`config.mk`:
```
export PLATFORM = ihp-sg13g2
export DESIGN_NAME = aes_round_ctrl
export DESIGN_NICKNAME = d
export VERILOG_FILES = /design/src/rtl/aes_pkg.sv /design/src/rtl/aes_round_ctrl_edge_detect.sv /design/src/rtl/aes_round_ctrl.sv
export SDC_FILE = /design/constraint.sdc
export NUM_CORES = 1
export LEC_CHECK = 0
export ABC_AREA = 1
export BUFFER_PORTS_ARGS = -buffer_cell sg13g2_buf_2
export CAP_MARGIN = 10
export CELL_PAD_IN_SITES_DETAIL_PLACEMENT = 1
export CELL_PAD_IN_SITES_GLOBAL_PLACEMENT = 2
export CORE_MARGIN = 24
export CORE_UTILIZATION = 35
export CTS_CLUSTER_SIZE = 4
export DETAILED_ROUTE_END_ITERATION = 7
export GPL_ROUTABILITY_DRIVEN = 0
export PLACE_DENSITY = 0.87
export SETUP_SLACK_MARGIN = 0.2
export SLEW_MARGIN = 15
export SYNTH_ARGS = -nofsm -noshare
export SYNTH_HDL_FRONTEND = slang
export SYNTH_HIERARCHICAL = 1
export SYNTH_SLANG_ARGS = --single-unit
```
`constraint.sdc`:
```
create_clock -name int_osc -period 1.93 [get_ports int_osc]
set_clock_uncertainty 0.15 [all_clocks]
set_input_delay 0 -clock int_osc [delete_from_list [all_inputs] [get_ports int_osc]]
set_output_delay 0 -clock int_osc [all_outputs]
set_load 0.05 [all_outputs]
```
`src/rtl/aes_pkg.sv`:
```
// ---------------------------------------------------------------------------
// aes_pkg
// Shared types and constants for the AES-128 round sequencer.
//   ctrl_state_t   : sequencer states (IDLE, EXPAND, INIT, ROUND, DONE)
//   AES_NR         : number of AES-128 rounds
//   ROUND_W        : width of the round-key index
//   WD_W           : width of the key-expansion watchdog
//   ctrl_out_t     : bundle of the single-bit Moore strobes
//   decode_outputs : maps a state to its strobe pattern
// ---------------------------------------------------------------------------
package aes_pkg;

  localparam int AES_NR          = 10;
  localparam int ROUND_W         = 4;
  localparam int WD_W            = 6;
  localparam int AES_EXP_TIMEOUT = 63;

  typedef logic [ROUND_W-1:0] round_idx_t;
  typedef logic [WD_W-1:0]    wd_t;

  typedef enum logic [2:0] {
    IDLE,
    EXPAND,
    INIT,
    ROUND,
    DONE
  } ctrl_state_t;

  typedef struct packed {
    logic expand_load;
    logic sel_init;
    logic en_state;
    logic last_round;
    logic busy;
    logic done;
  } ctrl_out_t;

  // Strobe pattern for the state the sequencer is about to enter.
  // first_expand marks the cycle in which EXPAND is being entered, so the
  // key-expansion start pulse lasts exactly one cycle. at_last tells whether
  // the round index being loaded is the final round.
  function automatic ctrl_out_t decode_outputs(input ctrl_state_t s,
                                               input logic        first_expand,
                                               input logic        at_last);
    ctrl_out_t o;
    o             = '0;
    o.expand_load = (s == EXPAND) && first_expand;
    o.sel_init    = (s == INIT);
    o.en_state    = (s == INIT) || (s == ROUND);
    o.last_round  = (s == ROUND) && at_last;
    o.busy        = (s == EXPAND) || (s == INIT) || (s == ROUND);
    o.done        = (s == DONE);
    return o;
  endfunction

endpackage

```
`src/rtl/aes_round_ctrl_edge_detect.sv`:
```
// ---------------------------------------------------------------------------
// edge_detect
// Rising-edge detector for the host load request, with an arming bit so a
// level already high when reset is released cannot start an operation.
//   int_osc : system clock
//   reset   : asynchronous, active-low reset
//   sig     : level input to watch
//   rise    : high in a cycle where sig is high, was low last cycle, and has
//             been seen low at least once since reset
// ---------------------------------------------------------------------------
module edge_detect (
  input  logic int_osc,
  input  logic reset,
  input  logic sig,
  output logic rise
);

  logic sig_q;
  logic armed;

  // Delay the input by one cycle for edge detection. The armed bit latches
  // the first low sample after reset; until then a high input is never
  // treated as an edge, because sig_q resets to 0 and would otherwise make a
  // held-high level look like a fresh 0->1 transition.
  always_ff @(posedge int_osc or negedge reset) begin
    if (!reset) begin
      sig_q <= 1'b0;
      armed <= 1'b0;
    end else begin
      sig_q <= sig;
      if (!sig) begin
        armed <= 1'b1;
      end
    end
  end

  assign rise = sig & ~sig_q & armed;

endmodule

```
`src/rtl/aes_round_ctrl.sv`:
```
// ---------------------------------------------------------------------------
// aes_round_ctrl
// Sequencer for the AES-128 encryption core. A load edge starts the
// key-expansion unit; once it reports completion the round index steps
// 0..NR while the datapath strobes are driven, then done is raised and held.
//   int_osc     in  system clock (rising edge)
//   reset       in  asynchronous, active-low reset
//   load        in  host start request (level; rising edge starts)
//   expand_done in  key-expansion complete pulse
//   expand_load out one-cycle start pulse to key expansion
//   round       out round-key index (key-expansion counter select)
//   sel_init    out datapath loads plaintext XOR round key 0
//   en_state    out datapath state-register enable
//   last_round  out final round, MixColumns bypassed
//   busy        out operation in progress
//   done        out ciphertext valid, held until next accepted start
//   err         out key-expansion timeout, held until next accepted start
// ---------------------------------------------------------------------------
module aes_round_ctrl
  import aes_pkg::*;
#(
  parameter int NR          = AES_NR,
  parameter int EXP_TIMEOUT = AES_EXP_TIMEOUT
) (
  input  logic                int_osc,
  input  logic                reset,
  input  logic                load,
  input  logic                expand_done,
  output logic                expand_load,
  output logic [ROUND_W-1:0]  round,
  output logic                sel_init,
  output logic                en_state,
  output logic                last_round,
  output logic                busy,
  output logic                done,
  output logic                err
);

  localparam round_idx_t NR_IDX   = round_idx_t'(NR);
  localparam wd_t        WD_LIMIT = wd_t'(EXP_TIMEOUT);

  ctrl_state_t state;
  ctrl_state_t state_next;
  round_idx_t  round_next;
  wd_t         wd;
  wd_t         wd_next;
  logic        start;
  logic        accept;
  logic        timeout_hit;
  logic        err_next;
  ctrl_out_t   out_next;

  edge_detect u_load_edge (
    .int_osc (int_osc),
    .reset   (reset),
    .sig     (load),
    .rise    (start)
  );

  // A start is only honoured from IDLE or DONE; while an operation is in
  // flight the edge is simply dropped, with no queuing.
  assign accept = start && ((state == IDLE) || (state == DONE));

  // State register.
  always_ff @(posedge int_osc or negedge reset) begin
    if (!reset) begin
      state <= IDLE;
    end else begin
      state <= state_next;
    end
  end

  // Next-state logic. In EXPAND the completion flag is tested before the
  // watchdog so a completion arriving on the very last allowed cycle still
  // proceeds to INIT rather than aborting.
  always_comb begin
    state_next  = state;
    timeout_hit = 1'b0;
    case (state)
      IDLE: begin
        if (start) begin
          state_next = EXPAND;
        end
      end
      EXPAND: begin
        if (expand_done) begin
          state_next = INIT;
        end else if (wd == WD_LIMIT) begin
          state_next  = IDLE;
          timeout_hit = 1'b1;
        end
      end
      INIT: begin
        state_next = ROUND;
      end
      ROUND: begin
        if (round == NR_IDX) begin
          state_next = DONE;
        end
      end
      DONE: begin
        if (start) begin
          state_next = EXPAND;
        end
      end
      default: begin
        state_next = IDLE;
      end
    endcase
  end

  // Output logic: computes the values every output register will hold in
  // the state being entered, so all strobes and the round index are true
  // registered Moore outputs aligned with the state register.
  // The watchdog restarts at 0 on entry to EXPAND and counts up to the limit
  // while waiting. The round index is 0 in INIT and advances once per ROUND
  // cycle; ROUND exits at NR, so it never passes NR.
  always_comb begin
    wd_next    = wd;
    round_next = round;
    err_next   = err;

    if ((state != EXPAND) && (state_next == EXPAND)) begin
      wd_next = '0;
    end else if ((state == EXPAND) && (wd != WD_LIMIT)) begin
      wd_next = wd + 1'b1;
    end

    if (state_next == INIT) begin
      round_next = '0;
    end else if (state_next == ROUND) begin
      round_next = round + 1'b1;
    end

    if (accept) begin
      err_next = 1'b0;
    end else if (timeout_hit) begin
      err_next = 1'b1;
    end

    out_next = decode_outputs(state_next, state != EXPAND, round_next == NR_IDX);
  end

  // Output and counter registers. Reset clears everything at once, which is
  // what aborts an operation mid-flight without ever raising done.
  always_ff @(posedge int_osc or negedge reset) begin
    if (!reset) begin
      wd          <= '0;
      round       <= '0;
      err         <= 1'b0;
      expand_load <= 1'b0;
      sel_init    <= 1'b0;
      en_state    <= 1'b0;
      last_round  <= 1'b0;
      busy        <= 1'b0;
      done        <= 1'b0;
    end else begin
      wd          <= wd_next;
      round       <= round_next;
      err         <= err_next;
      expand_load <= out_next.expand_load;
      sel_init    <= out_next.sel_init;
      en_state    <= out_next.en_state;
      last_round  <= out_next.last_round;
      busy        <= out_next.busy;
      done        <= out_next.done;
    end
  end

endmodule

```
# Yosys cells after proc, flatten, opt, wreduce, memory -nomap -nowiden
# Cells that the tools add are included.
totals:
  reg_bits: 22
  in_bits: 4
  output_inout_bits: 11
  word_cells: 56
op_classes:
  n_addsub: 2
  eq_ne: 13
  n_mux: 14
  n_bitwise: 3
  n_reduce_logical: 12
op_table:
  columns: ["op", "n"]
  rows:
  - ["3-bit by 2-bit equality test with 1-bit output, second input constant", 4]
  - ["3-bit 2-to-1 mux", 4]
  - ["6-bit 2-to-1 mux", 2]
  - ["3-bit one-hot mux with 4 select lines", 1]
  - ["4-bit equality test, second input constant", 2]
  - ["4-bit 2-to-1 mux", 2]
  - ["6-bit by 1-bit adder with 6-bit output, second input constant", 1]
  - ["3-bit by 1-bit equality test with 1-bit output, second input constant", 2]
  - ["3-bit equality test, second input constant", 2]
  - ["6-bit equality test, second input constant", 1]
  - ["6-bit inequality test, second input constant", 1]
  - ["1-bit 2-to-1 mux", 5]
  - ["4-bit by 1-bit adder with 4-bit output, second input constant", 1]
  - ["1-bit logical AND", 4]
  - ["1-bit logical OR", 4]
  - ["2-bit nonzero test", 2]
  - ["3-bit zero test", 1]
  - ["3-bit by 1-bit inequality test with 1-bit output, second input constant", 1]
  - ["1-bit bitwise AND", 2]
  - ["2-bit OR reduction", 1]
  - ["1-bit NOT", 1]

# Longest topological paths before layout
# Gate-level depths: netlist (run 1).
depth:
  ltp_word: 10
  ltp_mapped: 8
  depth_no_buf: 8

# Cells and area by module
# The synthesis (run 1) kept the hierarchy.
by_module_without_submodules:
  columns: ["module", "n_inst", "cells_per_inst", "area_each_um2", "seq_area_each_um2"]
  rows:
  - ["aes_round_ctrl", 1, 92, 1518.7, 881.8]
  - ["edge_detect", 1, 6, 136.1, 98.0]

# Worst setup path before layout (run 1)
# OpenSTA, ideal clock, no wires.
synth_path:
  path_type: "register to register"
  startpoint: "reg state[1]"
  endpoint: "reg last_round"
  setup_ns: 0.120
  arrival_ns: 0.854
  required_ns: 1.660
  setup_slack_ns: 0.806
  path_stages_with_launch: 7
  n_path_buf: 0
  synth_period_minus_slack_ns: 1.124
  cell_sequence: "dfrbpq_1 inv_4 nor2_2 nand4_1 nand3_1 nand2_1 nor2b_1"
synth_rtl:
  columns: ["element", "line", "rtl"]
  rows:
  - ["start: declaration", "aes_round_ctrl.sv:42", "ctrl_state_t state;"]
  - ["start signal: assignment", "aes_round_ctrl.sv:69", "state <= state_next;"]
  - ["end signal: assignment", "aes_round_ctrl.sv:164", "last_round <= out_next.last_round;"]
  - ["end: declaration", "aes_round_ctrl.sv:33", "output logic last_round,"]

==> metrics.txt, run 1 <==
# TYPE chip_impl_metric gauge
chip_impl_metric{name="clkLatencyLatePin",unit="ps"} 200
chip_impl_metric{name="achievable-frequency",unit="GHz"} 0.887
chip_impl_metric{name="port_buffers",unit=""} 14
chip_impl_metric{name="report.final.setup_viol",unit=""} 0
chip_impl_metric{name="rows",unit=""} 17
chip_impl_info{name="outcome",value="finished clean"} 1
chip_impl_metric{name="total_routing_usage_gr",unit=""} 0.0317
chip_impl_metric{name="worstMarginPinSlew",unit="ps"} 234
chip_impl_metric{name="final_layout_size_suffix_gt1_frac",unit=""} 0.254
chip_impl_metric{name="ctsLongestPathBuffers",unit=""} 2
chip_impl_info{name="rsz0062_at_grt",value="no"} 1
chip_impl_metric{name="n_antenna_cell",unit=""} 0
chip_impl_metric{name="syn-mean-instance-area",unit="sq um"} 16.9
chip_impl_metric{name="detailroute.wirelength.metal4",unit="microns"} 0
chip_impl_metric{name="r2r_cells",unit=""} 6
chip_impl_metric{name="grt_first_pass_wirelength",unit="mm"} 4.58
chip_impl_info{name="registers.top_by_ff_count",value="wd"} 1
chip_impl_metric{name="design.portCount",unit=""} 15
chip_impl_metric{name="antenna_left",unit=""} 0
chip_impl_metric{name="layout_worst_path_cycle_share",unit=""} 0.584
chip_impl_metric{name="worstPathRequired",unit="ps"} 1860
chip_impl_info{name="rr_endpoint",value="last_round$_DFF_PN0_"} 1
chip_impl_metric{name="fin_total_pwr",unit="uW"} 1460
chip_impl_metric{name="combined_area_of_all_synthesized_cells",unit="sq mm"} 0.00165
chip_impl_info{name="startpoint_type",value="flop"} 1
chip_impl_metric{name="pins_over_their_fanout_limit",unit=""} 0
chip_impl_metric{name="fillers",unit=""} 316
chip_impl_metric{name="hold-path-cell-count",unit=""} 2
chip_impl_metric{name="slew-limit-headroom",unit=""} 0.907
chip_impl_metric{name="first_pass_iters",unit=""} 3
chip_impl_info{name="maxUsedRoutingLayer",value="Metal3"} 1
chip_impl_metric{name="tap-cell-count",unit=""} 0
chip_impl_metric{name="routed_wirelength",unit="mm"} 2.86
chip_impl_metric{name="synthToLayoutAreaGrowth",unit="%"} 14.3
chip_impl_metric{name="internal_reg_to_reg_setup_slack",unit="ps"} 800
chip_impl_metric{name="cts.clk_slew.worst_paths",unit="ps"} 60
chip_impl_metric{name="yosysUniqueCellTypes",unit=""} 20
chip_impl_metric{name="placement.cell_area",unit="sq mm"} 0.00180
chip_impl_metric{name="number_of_remaining_drc_errors",unit=""} 0
chip_impl_metric{name="antenna_found_initial",unit=""} 0
chip_impl_metric{name="wl_per_cell",unit="microns"} 23.4
chip_impl_metric{name="cellLeakagePower",unit="uW"} 0.155
chip_impl_metric{name="timing.critical_path.arrival",unit="ps"} 1060
chip_impl_info{name="layout_common_cells",value="sg13g2_dfrbpq_1, sg13g2_buf_2, sg13g2_inv_1, sg13g2_nand2_1, sg13g2_nand3_1"} 1
chip_impl_info{name="crit_type",value="flop to flop"} 1
chip_impl_metric{name="first_global_vias",unit=""} 739
chip_impl_metric{name="sequential_element_share_of_the_synthesized_area",unit=""} 0.592
chip_impl_metric{name="period_needed",unit="ps"} 1130
chip_impl_metric{name="fp.dieW",unit="microns"} 117
chip_impl_metric{name="setup_tns",unit="ps"} 0
chip_impl_metric{name="drt_metal2_wl",unit="mm"} 1.71
chip_impl_metric{name="cts_sinks",unit=""} 20
chip_impl_metric{name="dr.first_iter.drc_count",unit=""} 19
chip_impl_metric{name="grt_max_degree",unit=""} 9
chip_impl_metric{name="worst-path-max-fanout",unit=""} 6
chip_impl_info{name="cp-end-kind",value="flop"} 1
chip_impl_metric{name="drv_slew",unit=""} 0
chip_impl_metric{name="synth.yosys.warnings",unit=""} 4
chip_impl_info{name="crit-reg2reg-launch",value="state[1]$_DFF_PN0_"} 1
chip_impl_metric{name="clock_tree.htree_level_count",unit=""} 2
chip_impl_metric{name="cts_made_buffers",unit=""} 5
chip_impl_info{name="hold_start",value="load"} 1
chip_impl_metric{name="largest_reg_flops",unit=""} 6
chip_impl_metric{name="routed-via-count",unit=""} 676
chip_impl_info{name="root_buffer",value="sg13g2_buf_2"} 1
chip_impl_metric{name="detailroute.wirelength.metal3",unit="mm"} 1.15
chip_impl_metric{name="power_per_cell_area",unit="mW/mm^2"} 774
chip_impl_info{name="top_flop_regs",value="wd: 6 flops, round: 4 flops, state: 3 flops"} 1
chip_impl_metric{name="design.core.area",unit="sq mm"} 0.00441
chip_impl_info{name="clock_tree_from_tritoncts",value="built"} 1
chip_impl_metric{name="design.die.area",unit="sq mm"} 0.0136
chip_impl_metric{name="initial_core_util",unit=""} 0.375
chip_impl_metric{name="post_syn_nets",unit=""} 102
chip_impl_info{name="worst_hold_path_endpoint",value="u_load_edge/sig_q$_DFF_PN0_"} 1
chip_impl_info{name="mostFrequentLayoutCell",value="sg13g2_dfrbpq_1"} 1
chip_impl_metric{name="max_cap_viol_count",unit=""} 0
chip_impl_metric{name="die_y",unit="microns"} 117
chip_impl_metric{name="detailed_place_hpwl",unit="mm"} 2.21
chip_impl_metric{name="final_nets",unit=""} 128
chip_impl_metric{name="hold_viol_final",unit=""} 0
chip_impl_metric{name="synth_seq_cells",unit=""} 20
chip_impl_metric{name="finish.instance_area",unit="sq mm"} 0.00189
chip_impl_metric{name="avgViaCountPerCell",unit=""} 5.54
chip_impl_metric{name="gr-total-overflow",unit=""} 0
chip_impl_metric{name="postLayoutCoreUtil",unit=""} 0.429
chip_impl_metric{name="post_cts_repair_setup_buffers",unit=""} 0
chip_impl_metric{name="netlist_instances",unit=""} 98
chip_impl_info{name="holdCritPathClass",value="input port to flop"} 1
chip_impl_metric{name="ir_drop",unit="mV"} 5.72
-- per-layer routing --
metal / vias to the layer above / global-route usage
Metal5: - / 0
Metal4: 0 / 0
Metal3: 0 / 0.0471
Metal2: 301 / 0.0839
Metal1: 375 / -
-- how the worst max path moves through the flow --
stage | start | to | slack, ps | cells past startpoint
2_1_floorplan | state[1]$_DFF_PN0_ | last_round$_DFF_PN0_ | 810 | 6
3_3_place_gp | state[1]$_DFF_PN0_ | last_round$_DFF_PN0_ | 840 | 6
3_5_place_dp | state[1]$_DFF_PN0_ | last_round$_DFF_PN0_ | 790 | 6
4_1_cts | state[1]$_DFF_PN0_ | last_round$_DFF_PN0_ | 780 | 6
5_1_grt | state[1]$_DFF_PN0_ | last_round$_DFF_PN0_ | 640 | 6
6_report | state[1]$_DFF_PN0_ | last_round$_DFF_PN0_ | 800 | 6
-- metrics by stage --
| step | std cells | hold WS, ps | setup WS (ps) |
|---|---|---|---|
| 6_report | 122 | 133 | 802 |
| 5_1_grt | 122 | 117 | 640 |
| 4_1_cts | 122 | 127 | 778 |
| 3_5_place_dp | 114 | -38.2 | 790 |
| 3_3_place_gp | 114 | -38.0 | 839 |
| 2_1_floorplan | 98 | -118 | 806 |
-- power breakdown --
group	switching (uW)	total, uW	internal [uW]
logic	317	489	172
clock network	85.1	137	51.5
registers	81.5	838	756
total	484	1460	980
-- cells in the mapped netlist --
| cell | number | area share |
|---|---|---|
| sg13g2_o21ai_1 | 5 | 0.027 |
| sg13g2_xor2_1 | 1 | 0.0088 |
| sg13g2_nand3_1 | 12 | 0.066 |
| sg13g2_inv_2 | 2 | 0.0088 |
| sg13g2_a21oi_1 | 4 | 0.022 |
| sg13g2_nand2b_1 | 4 | 0.022 |
| sg13g2_nor3_2 | 1 | 0.0099 |
| sg13g2_xnor2_1 | 3 | 0.026 |
| sg13g2_nand2_2 | 4 | 0.026 |
| sg13g2_nand2_1 | 13 | 0.057 |
| sg13g2_nor2b_2 | 2 | 0.015 |
| sg13g2_inv_1 | 13 | 0.043 |
| sg13g2_nor2b_1 | 2 | 0.011 |
| sg13g2_nor2_1 | 6 | 0.026 |
| sg13g2_inv_4 | 2 | 0.013 |
| sg13g2_dfrbpq_1 | 20 | 0.59 |
| sg13g2_nor4_1 | 1 | 0.0066 |
| sg13g2_nor3_1 | 1 | 0.0055 |
| sg13g2_nand4_1 | 1 | 0.0066 |
| sg13g2_nor2_2 | 1 | 0.0066 |
-- cell type report --
type | count | area (sq um) | share of cell area
clock buffers | 5 | 45.4 | 0.0240
inverters | 17 | 107 | 0.0566
multi-input cells | 61 | 568 | 0.300
flip-flops and latches | 20 | 980 | 0.518
repair buffers | 19 | 191 | 0.101
-- kinds of logic (layout without fill, tap and decap cells) --
family          count (synthesis)  after routing  share of synthesized area
simple gates                   48             48                      0.259
compound gates                  9              9                     0.0493
buf+inv                        17             41                     0.0647
xor+xnor                        4              4                     0.0351
flops                          20             20                      0.592
-- critical path: stages (launching register included) --
cell and delay [ps]:
sg13g2_dfrbpq_1 260, sg13g2_inv_4 40, sg13g2_nor2_2 110, sg13g2_nand4_1 210, sg13g2_nand3_1 110, sg13g2_nand2_1 80, sg13g2_nor2b_1 60
-- what timing repair did --
item / CTS / global route
hold endpoints to repair: 15 / 0
hold buffers: 3 / 0
gates resized for setup: 0 / 0
Power figures use the tool's default switching activity.
==> run 2: changes to the inputs <==
--- a/config.mk
+++ b/config.mk
@@ -5,17 +5,17 @@
 export SDC_FILE = /design/constraint.sdc
 export NUM_CORES = 1
 export LEC_CHECK = 0
-export ABC_AREA = 1
+export ABC_AREA = 0
 export BUFFER_PORTS_ARGS = -buffer_cell sg13g2_buf_2
 export CAP_MARGIN = 10
 export CELL_PAD_IN_SITES_DETAIL_PLACEMENT = 1
 export CELL_PAD_IN_SITES_GLOBAL_PLACEMENT = 2
 export CORE_MARGIN = 24
-export CORE_UTILIZATION = 35
+export CORE_UTILIZATION = 33
 export CTS_CLUSTER_SIZE = 4
 export DETAILED_ROUTE_END_ITERATION = 7
 export GPL_ROUTABILITY_DRIVEN = 0
-export PLACE_DENSITY = 0.87
+export PLACE_DENSITY = 0.84
 export SETUP_SLACK_MARGIN = 0.2
 export SLEW_MARGIN = 15
 export SYNTH_ARGS = -nofsm -noshare
==> constraint.sdc (replaced) <==
create_clock -name int_osc -period 0.9 [get_ports int_osc]
set_clock_uncertainty 0.15 [all_clocks]
set_input_delay 0 -clock int_osc [delete_from_list [all_inputs] [get_ports int_osc]]
set_output_delay 0 -clock int_osc [all_outputs]
set_load 0.05 [all_outputs]
==> run 2 against run 1 <==
The flow now finishes with violations (hold timing, setup timing). Clock power grew to 3.3 times the previous value. Global-route usage up 0.76 points. Die area increased by 1.6%. Final cell count is 26% higher. Critical endpoint is now wd[3]$_DFFE_PN0P_. Highest routed layer is now Metal4.
==> metrics.txt, run 2 <==
# TYPE chip_impl_metric gauge
chip_impl_metric{name="rows",unit=""} 17
chip_impl_metric{name="number_of_remaining_drc_errors",unit=""} 0
chip_impl_metric{name="worstMarginPinSlew",unit="ps"} 183
chip_impl_metric{name="grt_max_degree",unit=""} 9
chip_impl_info{name="critical_path.slowest_cell",value="sg13g2_dfrbpq_1"} 1
chip_impl_metric{name="design.die.area",unit="sq mm"} 0.0138
chip_impl_info{name="mostFrequentLayoutCell",value="sg13g2_buf_1"} 1
chip_impl_info{name="crit_chain",value="and2_1 -> nand4_1 -> buf_2 -> and3_1 -> mux2_1"} 1
chip_impl_info{name="clock_tree_from_tritoncts",value="built"} 1
chip_impl_metric{name="critical_path_cell_count",unit=""} 5
chip_impl_metric{name="sequential_element_share_of_the_synthesized_area",unit=""} 0.612
chip_impl_info{name="top_flop_regs",value="wd: 6 flops, round: 4 flops, state: 3 flops"} 1
chip_impl_metric{name="routed-via-count",unit=""} 851
chip_impl_metric{name="gr-total-overflow",unit=""} 0
chip_impl_metric{name="slew-limit-headroom",unit=""} 0.927
chip_impl_metric{name="hold_viol_final",unit=""} 4
chip_impl_metric{name="cts_hold_buffers",unit=""} 4
chip_impl_metric{name="first_global_vias",unit=""} 955
chip_impl_info{name="synthFlopType",value="sg13g2_dfrbpq_1"} 1
chip_impl_info{name="rsz0062_at_grt",value="yes"} 1
chip_impl_metric{name="clock_tree.htree_level_count",unit=""} 2
chip_impl_metric{name="timing.final.ws_setup",unit="ps"} -161
chip_impl_info{name="layout_common_cells",value="sg13g2_buf_1, sg13g2_buf_2, sg13g2_dfrbpq_1"} 1
chip_impl_metric{name="power_per_cell_area",unit="mW/mm^2"} 1500
chip_impl_metric{name="hold_ws",unit="ps"} -100
chip_impl_metric{name="cp_slowest_stage_delay",unit="ps"} 190
chip_impl_metric{name="synth.yosys.warnings",unit=""} 4
chip_impl_info{name="startpoint_type",value="flop"} 1
chip_impl_metric{name="achievable-frequency",unit="GHz"} 0.942
chip_impl_metric{name="total_routing_usage_gr",unit=""} 0.0393
chip_impl_info{name="crit-reg2reg-launch",value="wd[0]$_DFFE_PN0P_"} 1
chip_impl_metric{name="internal_reg_to_reg_setup_slack",unit="ps"} -160
chip_impl_metric{name="finish.instance_area",unit="sq mm"} 0.00264
chip_impl_info{name="cp-end-kind",value="flop"} 1
chip_impl_info{name="holdCritPathClass",value="input port to flop"} 1
chip_impl_metric{name="setup_tns",unit="ps"} -1490
chip_impl_metric{name="detailedPlace.worstSlack",unit="ps"} -131
chip_impl_metric{name="fp.dieW",unit="microns"} 118
chip_impl_info{name="root_buffer",value="sg13g2_buf_4"} 1
chip_impl_metric{name="drv_slew",unit=""} 0
chip_impl_metric{name="avgViaCountPerCell",unit=""} 5.53
chip_impl_metric{name="cp.buffers_inverters",unit=""} 1
chip_impl_metric{name="period_needed",unit="ps"} 1060
chip_impl_metric{name="layoutNonFillerInstCount",unit=""} 154
chip_impl_info{name="rr_endpoint",value="wd[3]$_DFFE_PN0P_"} 1
chip_impl_metric{name="pwr-share-clk",unit=""} 0.113
chip_impl_info{name="registers.top_by_ff_count",value="wd"} 1
chip_impl_info{name="failing_checks",value="hold timing, setup timing"} 1
chip_impl_metric{name="swShare",unit=""} 0.287
chip_impl_info{name="critPathTopFamily",value="simple AND/OR/NAND/NOR gates"} 1
chip_impl_metric{name="report.final.setup_viol",unit=""} 16
chip_impl_metric{name="combined_area_of_all_synthesized_cells",unit="sq mm"} 0.00160
chip_impl_info{name="synth_area_leader_cell",value="sg13g2_dfrbpq_1"} 1
chip_impl_metric{name="multi_input_comb_area",unit="sq um"} 639
chip_impl_info{name="crit_type",value="flop to flop"} 1
chip_impl_metric{name="final_layout_size_suffix_gt1_frac",unit=""} 0.396
chip_impl_metric{name="hold-path-cell-count",unit=""} 3
chip_impl_metric{name="n_antenna_cell",unit=""} 0
chip_impl_info{name="synth_common_cells",value="sg13g2_dfrbpq_1, sg13g2_nor2_1, sg13g2_inv_1, sg13g2_o21ai_1"} 1
chip_impl_metric{name="timing.critical_path.arrival",unit="ps"} 990
chip_impl_metric{name="antenna_found_initial",unit=""} 0
chip_impl_metric{name="detailed_place_hpwl",unit="mm"} 2.54
chip_impl_metric{name="largest_reg_flops",unit=""} 6
chip_impl_metric{name="grt_first_pass_wirelength",unit="mm"} 5.93
chip_impl_metric{name="max_cap_viol_count",unit=""} 0
chip_impl_metric{name="dr.first_iter.drc_count",unit=""} 28
chip_impl_metric{name="synth_seq_cells",unit=""} 20
chip_impl_metric{name="tap-cell-count",unit=""} 0
chip_impl_metric{name="port_buffers",unit=""} 14
chip_impl_metric{name="dpl.cell_count",unit=""} 129
chip_impl_metric{name="yosysUniqueCellTypes",unit=""} 22
chip_impl_metric{name="ir_drop",unit="mV"} 9.86
chip_impl_metric{name="r2r_cells",unit=""} 5
chip_impl_info{name="worst_hold_path_endpoint",value="err$_DFFE_PN0P_"} 1
chip_impl_metric{name="cts_sinks",unit=""} 20
chip_impl_info{name="synth_area_leaders",value="sg13g2_dfrbpq_1, sg13g2_o21ai_1, sg13g2_nor2_1, sg13g2_a21oi_1, sg13g2_nand2b_1"} 1
chip_impl_metric{name="initial_core_util",unit=""} 0.358
chip_impl_metric{name="design.portCount",unit=""} 15
chip_impl_metric{name="fillers",unit=""} 284
chip_impl_metric{name="combinationalPowerShare",unit=""} 0.437
chip_impl_metric{name="die_y",unit="microns"} 118
chip_impl_metric{name="internal_power",unit="uW"} 2810
chip_impl_metric{name="syn-mean-instance-area",unit="sq um"} 19.1
chip_impl_metric{name="pins_over_their_fanout_limit",unit=""} 0
chip_impl_metric{name="design.core.area",unit="sq mm"} 0.00447
chip_impl_metric{name="power.switching",unit="uW"} 1130
chip_impl_metric{name="power.share.sequential",unit=""} 0.450
chip_impl_metric{name="netlist_instances",unit=""} 84
chip_impl_metric{name="seq_area",unit="sq um"} 994
chip_impl_metric{name="wl_per_cell",unit="microns"} 24.6
chip_impl_metric{name="cellLeakagePower",unit="uW"} 0.125
chip_impl_metric{name="placement.cell_area",unit="sq mm"} 0.00199
chip_impl_metric{name="worstPathRequired",unit="ps"} 830
chip_impl_metric{name="layout_worst_path_cycle_share",unit=""} 1.18
chip_impl_metric{name="cts_made_buffers",unit=""} 5
chip_impl_metric{name="routed_wirelength",unit="mm"} 3.78
chip_impl_info{name="outcome",value="complete, but fails checks"} 1
chip_impl_metric{name="cts.clk_slew.worst_paths",unit="ps"} 40
chip_impl_metric{name="clkLatencyLatePin",unit="ps"} 190
chip_impl_metric{name="antenna_left",unit=""} 0
chip_impl_metric{name="post_syn_nets",unit=""} 88
chip_impl_metric{name="worst-path-max-fanout",unit=""} 4
chip_impl_metric{name="ctsLongestPathBuffers",unit=""} 2
chip_impl_info{name="yosysMostFrequentCell",value="sg13g2_dfrbpq_1"} 1
chip_impl_metric{name="first_pass_iters",unit=""} 4
chip_impl_metric{name="synth_top_cell_area_share",unit=""} 0.612
chip_impl_info{name="hold_start",value="expand_done"} 1
chip_impl_metric{name="final_nets",unit=""} 157
chip_impl_metric{name="synthToLayoutAreaGrowth",unit="%"} 64.6
chip_impl_metric{name="fin_total_pwr",unit="uW"} 3940
## run 2: worst max-delay path by stage
| stage | from | endpoint |
|---|---|---|
| 4_1_cts | wd[3]$_DFFE_PN0P_ | wd[0]$_DFFE_PN0P_ |
| 5_1_grt | wd[0]$_DFFE_PN0P_ | wd[0]$_DFFE_PN0P_ |
| 3_5_place_dp | wd[1]$_DFFE_PN0P_ | wd[3]$_DFFE_PN0P_ |
| 3_3_place_gp | wd[0]$_DFFE_PN0P_ | wd[3]$_DFFE_PN0P_ |
| 6_report | wd[0]$_DFFE_PN0P_ | wd[3]$_DFFE_PN0P_ |
| 2_1_floorplan | state[2]$_DFF_PN0_ | wd[3]$_DFFE_PN0P_ |
## run 2: power groups by stage
| stage | logic (uW) | clock network, uW | registers, uW |
|---|---|---|---|
| 3_5_place_dp | 1110 | 0 | 1760 |
| 2_1_floorplan | 430 | 0 | 2010 |
| 3_3_place_gp | 1070 | 0 | 1760 |
| 6_report | 1720 | 446 | 1780 |
| 4_1_cts | 1530 | 459 | 1770 |
| 5_1_grt | 1850 | 497 | 1810 |
## run 2: cell type report
type,instances,area share
inverters,7,0.0165
flip-flops and latches,20,0.377
multi-input cells,57,0.242
repair buffers,62,0.328
clock buffers,8,0.0358
## run 2: cells by family after synthesis
group,after synthesis,synth area share
AOI/OAI and AO/OA,15,0.0963
xor gates and xnor gates,3,0.0272
buffers and inverters,7,0.0249
DFF,20,0.612
muxes,2,0.0227
and+or+nand+nor,37,0.217
## run 2: tightest hold or removal path: stages
cell and delay [ps]:
sg13g2_buf_2 90, sg13g2_nor3_2 50, sg13g2_a21o_1 70
## run 2: routing by layer
layer,GRT usage,vias up,wire (microns)
Metal1,-,450,-
Metal2,0.104,395,2230
Metal3,0.0583,6,1530
Metal4,0,0,21
Metal5,0,-,0
## run 2: through the flow
| step | utilization | hold WS (ps) |
|---|---|---|
| floorplan | - | -118 |
| global placement | 0.445 | -45.3 |
| detailed placement | 0.445 | -43.1 |
| CTS | 0.544 | -112 |
| global route | 0.589 | -98.8 |
| finish | 0.589 | -100 |
## run 2: timing repair
item | 4_1_cts | 5_1_grt
setup endpoints to repair | 24 | 36
pin swaps | 10 | 13
endpoints found under the hold margin | 15 | 6
setup buffers | 7 | 6
gates resized for setup | 29 | 23
==> run 3: changes to the inputs <==
--- a/config.mk
+++ b/config.mk
@@ -16,6 +16,7 @@
 export DETAILED_ROUTE_END_ITERATION = 7
 export GPL_ROUTABILITY_DRIVEN = 0
 export PLACE_DENSITY = 0.84
+export RECOVER_POWER = 50
 export SETUP_SLACK_MARGIN = 0.2
 export SLEW_MARGIN = 15
 export SYNTH_ARGS = -nofsm -noshare
==> run 3 against run 2 <==
The run still ends with hold timing, setup timing unresolved. Routed wire length decreased by 0.18%. Hold slack about the same. Largest cell class unchanged. First-iteration DRC count decreased by 29%. Non-clock buffer count is the same.
==> metrics.txt, run 3 (synthesized netlist as in run 2, its figures left out) <==
# TYPE chip_impl_metric gauge
chip_impl_metric{name="clkLatencyLatePin",unit="ps"} 190
chip_impl_metric{name="clock_tree.htree_level_count",unit=""} 2
chip_impl_metric{name="period_needed",unit="ps"} 1060
chip_impl_info{name="crit_chain",value="and2_1 -> nand4_1 -> buf_2 -> and3_1 -> mux2_1"} 1
chip_impl_info{name="grt-busiest-layer",value="Metal2"} 1
chip_impl_metric{name="wl_per_cell",unit="microns"} 24.5
chip_impl_info{name="crit_type",value="flop to flop"} 1
chip_impl_metric{name="grt_max_degree",unit=""} 9
chip_impl_metric{name="design.core.area",unit="sq mm"} 0.00447
chip_impl_metric{name="number_of_remaining_drc_errors",unit=""} 0
chip_impl_metric{name="n_antenna_cell",unit=""} 0
chip_impl_metric{name="globalRoutemetal4Util",unit=""} 0
chip_impl_info{name="startpoint_type",value="flop"} 1
chip_impl_metric{name="avgViaCountPerCell",unit=""} 5.51
chip_impl_info{name="mostFrequentLayoutCell",value="sg13g2_buf_1"} 1
chip_impl_metric{name="max_cap_viol_count",unit=""} 0
chip_impl_metric{name="slew-limit-headroom",unit=""} 0.909
chip_impl_metric{name="antenna_left",unit=""} 0
chip_impl_info{name="registers.top_by_ff_count",value="wd"} 1
chip_impl_metric{name="cts_sinks",unit=""} 20
chip_impl_metric{name="largest_reg_flops",unit=""} 6
chip_impl_metric{name="grt_first_pass_wirelength",unit="mm"} 5.93
chip_impl_metric{name="die_y",unit="microns"} 118
chip_impl_info{name="cp-startpoint",value="wd[0]$_DFFE_PN0P_"} 1
chip_impl_info{name="cp-endpoint",value="wd[3]$_DFFE_PN0P_"} 1
chip_impl_metric{name="hold_viol_final",unit=""} 5
chip_impl_metric{name="synthToLayoutAreaGrowth",unit="%"} 62.9
chip_impl_metric{name="cellLeakagePower",unit="uW"} 0.126
chip_impl_metric{name="achievable-frequency",unit="GHz"} 0.943
chip_impl_info{name="layout_common_cells",value="sg13g2_buf_1, sg13g2_buf_2, sg13g2_dfrbpq_1"} 1
chip_impl_metric{name="global_route.usage.metal2",unit=""} 0.104
chip_impl_metric{name="pins_over_their_fanout_limit",unit=""} 0
chip_impl_metric{name="cts.clk_slew.worst_paths",unit="ps"} 40
chip_impl_metric{name="report.final.setup_viol",unit=""} 16
chip_impl_metric{name="first_pass_iters",unit=""} 4
chip_impl_info{name="holdCritPathClass",value="input port to flop"} 1
chip_impl_metric{name="fp.dieW",unit="microns"} 118
chip_impl_metric{name="power_per_cell_area",unit="mW/mm^2"} 1510
chip_impl_metric{name="antenna_found_initial",unit=""} 0
chip_impl_metric{name="worstPathRequired",unit="ps"} 830
chip_impl_metric{name="hold_ws",unit="ps"} -101
chip_impl_metric{name="internal_reg_to_reg_setup_slack",unit="ps"} -160
chip_impl_metric{name="cts_made_buffers",unit=""} 5
chip_impl_metric{name="initial_core_util",unit=""} 0.358
chip_impl_info{name="rr_endpoint",value="wd[3]$_DFFE_PN0P_"} 1
chip_impl_metric{name="grt_use_metal3",unit=""} 0.0583
chip_impl_metric{name="final_layout_size_suffix_gt1_frac",unit=""} 0.370
chip_impl_metric{name="worstMarginPinSlew",unit="ps"} 227
chip_impl_metric{name="layout_worst_path_cycle_share",unit=""} 1.18
chip_impl_metric{name="dpl.cell_count",unit=""} 129
chip_impl_info{name="top_flop_regs",value="wd: 6 flops, round: 4 flops, state: 3 flops"} 1
chip_impl_metric{name="rows",unit=""} 17
chip_impl_metric{name="worst-path-max-fanout",unit=""} 4
chip_impl_metric{name="ir_drop",unit="mV"} 9.86
chip_impl_metric{name="dr.first_iter.drc_count",unit=""} 20
chip_impl_info{name="clock_tree_from_tritoncts",value="built"} 1
chip_impl_metric{name="setup_tns",unit="ps"} -1490
chip_impl_metric{name="fillers",unit=""} 286
chip_impl_metric{name="drv_slew",unit=""} 0
chip_impl_metric{name="total_routing_usage_gr",unit=""} 0.0393
chip_impl_metric{name="timing.final.ws_setup",unit="ps"} -161
chip_impl_metric{name="design.portCount",unit=""} 15
chip_impl_metric{name="port_buffers",unit=""} 14
chip_impl_info{name="critical_path.slowest_cell",value="sg13g2_dfrbpq_1"} 1
chip_impl_metric{name="cp_slowest_stage_delay",unit="ps"} 190
chip_impl_metric{name="detailed_place_hpwl",unit="mm"} 2.54
chip_impl_metric{name="design.die.area",unit="sq mm"} 0.0138
chip_impl_info{name="rsz0062_at_grt",value="yes"} 1
chip_impl_metric{name="cts_hold_buffers",unit=""} 4
chip_impl_info{name="outcome",value="complete, but fails checks"} 1
chip_impl_metric{name="timing.critical_path.arrival",unit="ps"} 990
chip_impl_info{name="cp-end-kind",value="flop"} 1
chip_impl_metric{name="final_nets",unit=""} 157
chip_impl_metric{name="first_global_vias",unit=""} 955
chip_impl_metric{name="routed-via-count",unit=""} 848
chip_impl_info{name="failing_checks",value="hold timing, setup timing"} 1
chip_impl_info{name="crit-reg2reg-launch",value="wd[0]$_DFFE_PN0P_"} 1
chip_impl_metric{name="r2r_cells",unit=""} 5
chip_impl_metric{name="layoutNonFillerInstCount",unit=""} 154
chip_impl_info{name="root_buffer",value="sg13g2_buf_4"} 1
chip_impl_metric{name="routed_wirelength",unit="mm"} 3.78
chip_impl_metric{name="gr-total-overflow",unit=""} 0
chip_impl_metric{name="tap-cell-count",unit=""} 0
chip_impl_metric{name="ctsLongestPathBuffers",unit=""} 2
run 3: layout make-up:
class,count,area [sq um],area share
Inverter,7,43.5,0.0167
Clock buffer,8,94.3,0.0362
Multi-Input combinational cell,57,639,0.245
Timing Repair Buffer,62,838,0.321
Sequential cell,20,994,0.381
run 3: how the worst min path moves through the flow:
stage	endpoint	slack, ps	cells after the start	startpoint
after CTS	err$_DFFE_PN0P_	-110	3	expand_done
after floorplan	u_load_edge/sig_q$_DFF_PN0_	-120	0	load
after global placement	u_load_edge/sig_q$_DFF_PN0_	-50	1	load
after detailed placement	u_load_edge/sig_q$_DFF_PN0_	-40	1	load
final	err$_DFFE_PN0P_	-100	3	expand_done
after global routing	err$_DFFE_PN0P_	-100	3	expand_done
run 3: per-layer routing:
layer	vias to the layer above	routed length [microns]
Metal1	451	-
Metal5	-	0
Metal2	391	2230
Metal3	6	1530
Metal4	0	21
run 3: repair_timing:
item,4_1_cts,5_1_grt
hold endpoints to repair,15,6
gates resized for setup,29,23
setup buffers,7,6
endpoints found under the setup margin,24,36
pin swaps,10,13
run 3: metrics by stage:
| stage | utilization | setup slack (ps) | total power, uW | cell area (sq um) | hold WS (ps) |
|---|---|---|---|---|---|
| 3_5_place_dp | 0.445 | -131 | 2870 | 1990 | -43.1 |
| 2_1_floorplan | - | -166 | 2440 | 1630 | -118 |
| 4_1_cts | 0.544 | -139 | 3760 | 2430 | -112 |
| 3_3_place_gp | 0.445 | -102 | 2830 | 1990 | -45.3 |
| 6_report | 0.583 | -161 | 3930 | 2610 | -101 |
| 5_1_grt | 0.583 | -228 | 4150 | 2610 | -98.8 |
run 3: worst max-delay path: cells and delay by family (launching register included):
kind	cells	cell delay [ps]
flip-flops	1	190
buffers and inverters	1	130
multiplexers	1	140
AND/OR/NAND/NOR	3	350
run 3: report_power, final:
group,switching [uW],total (uW),internal [uW]
logic,780,1710,934
clock network,205,446,242
registers,145,1770,1630
total,1130,3930,2800
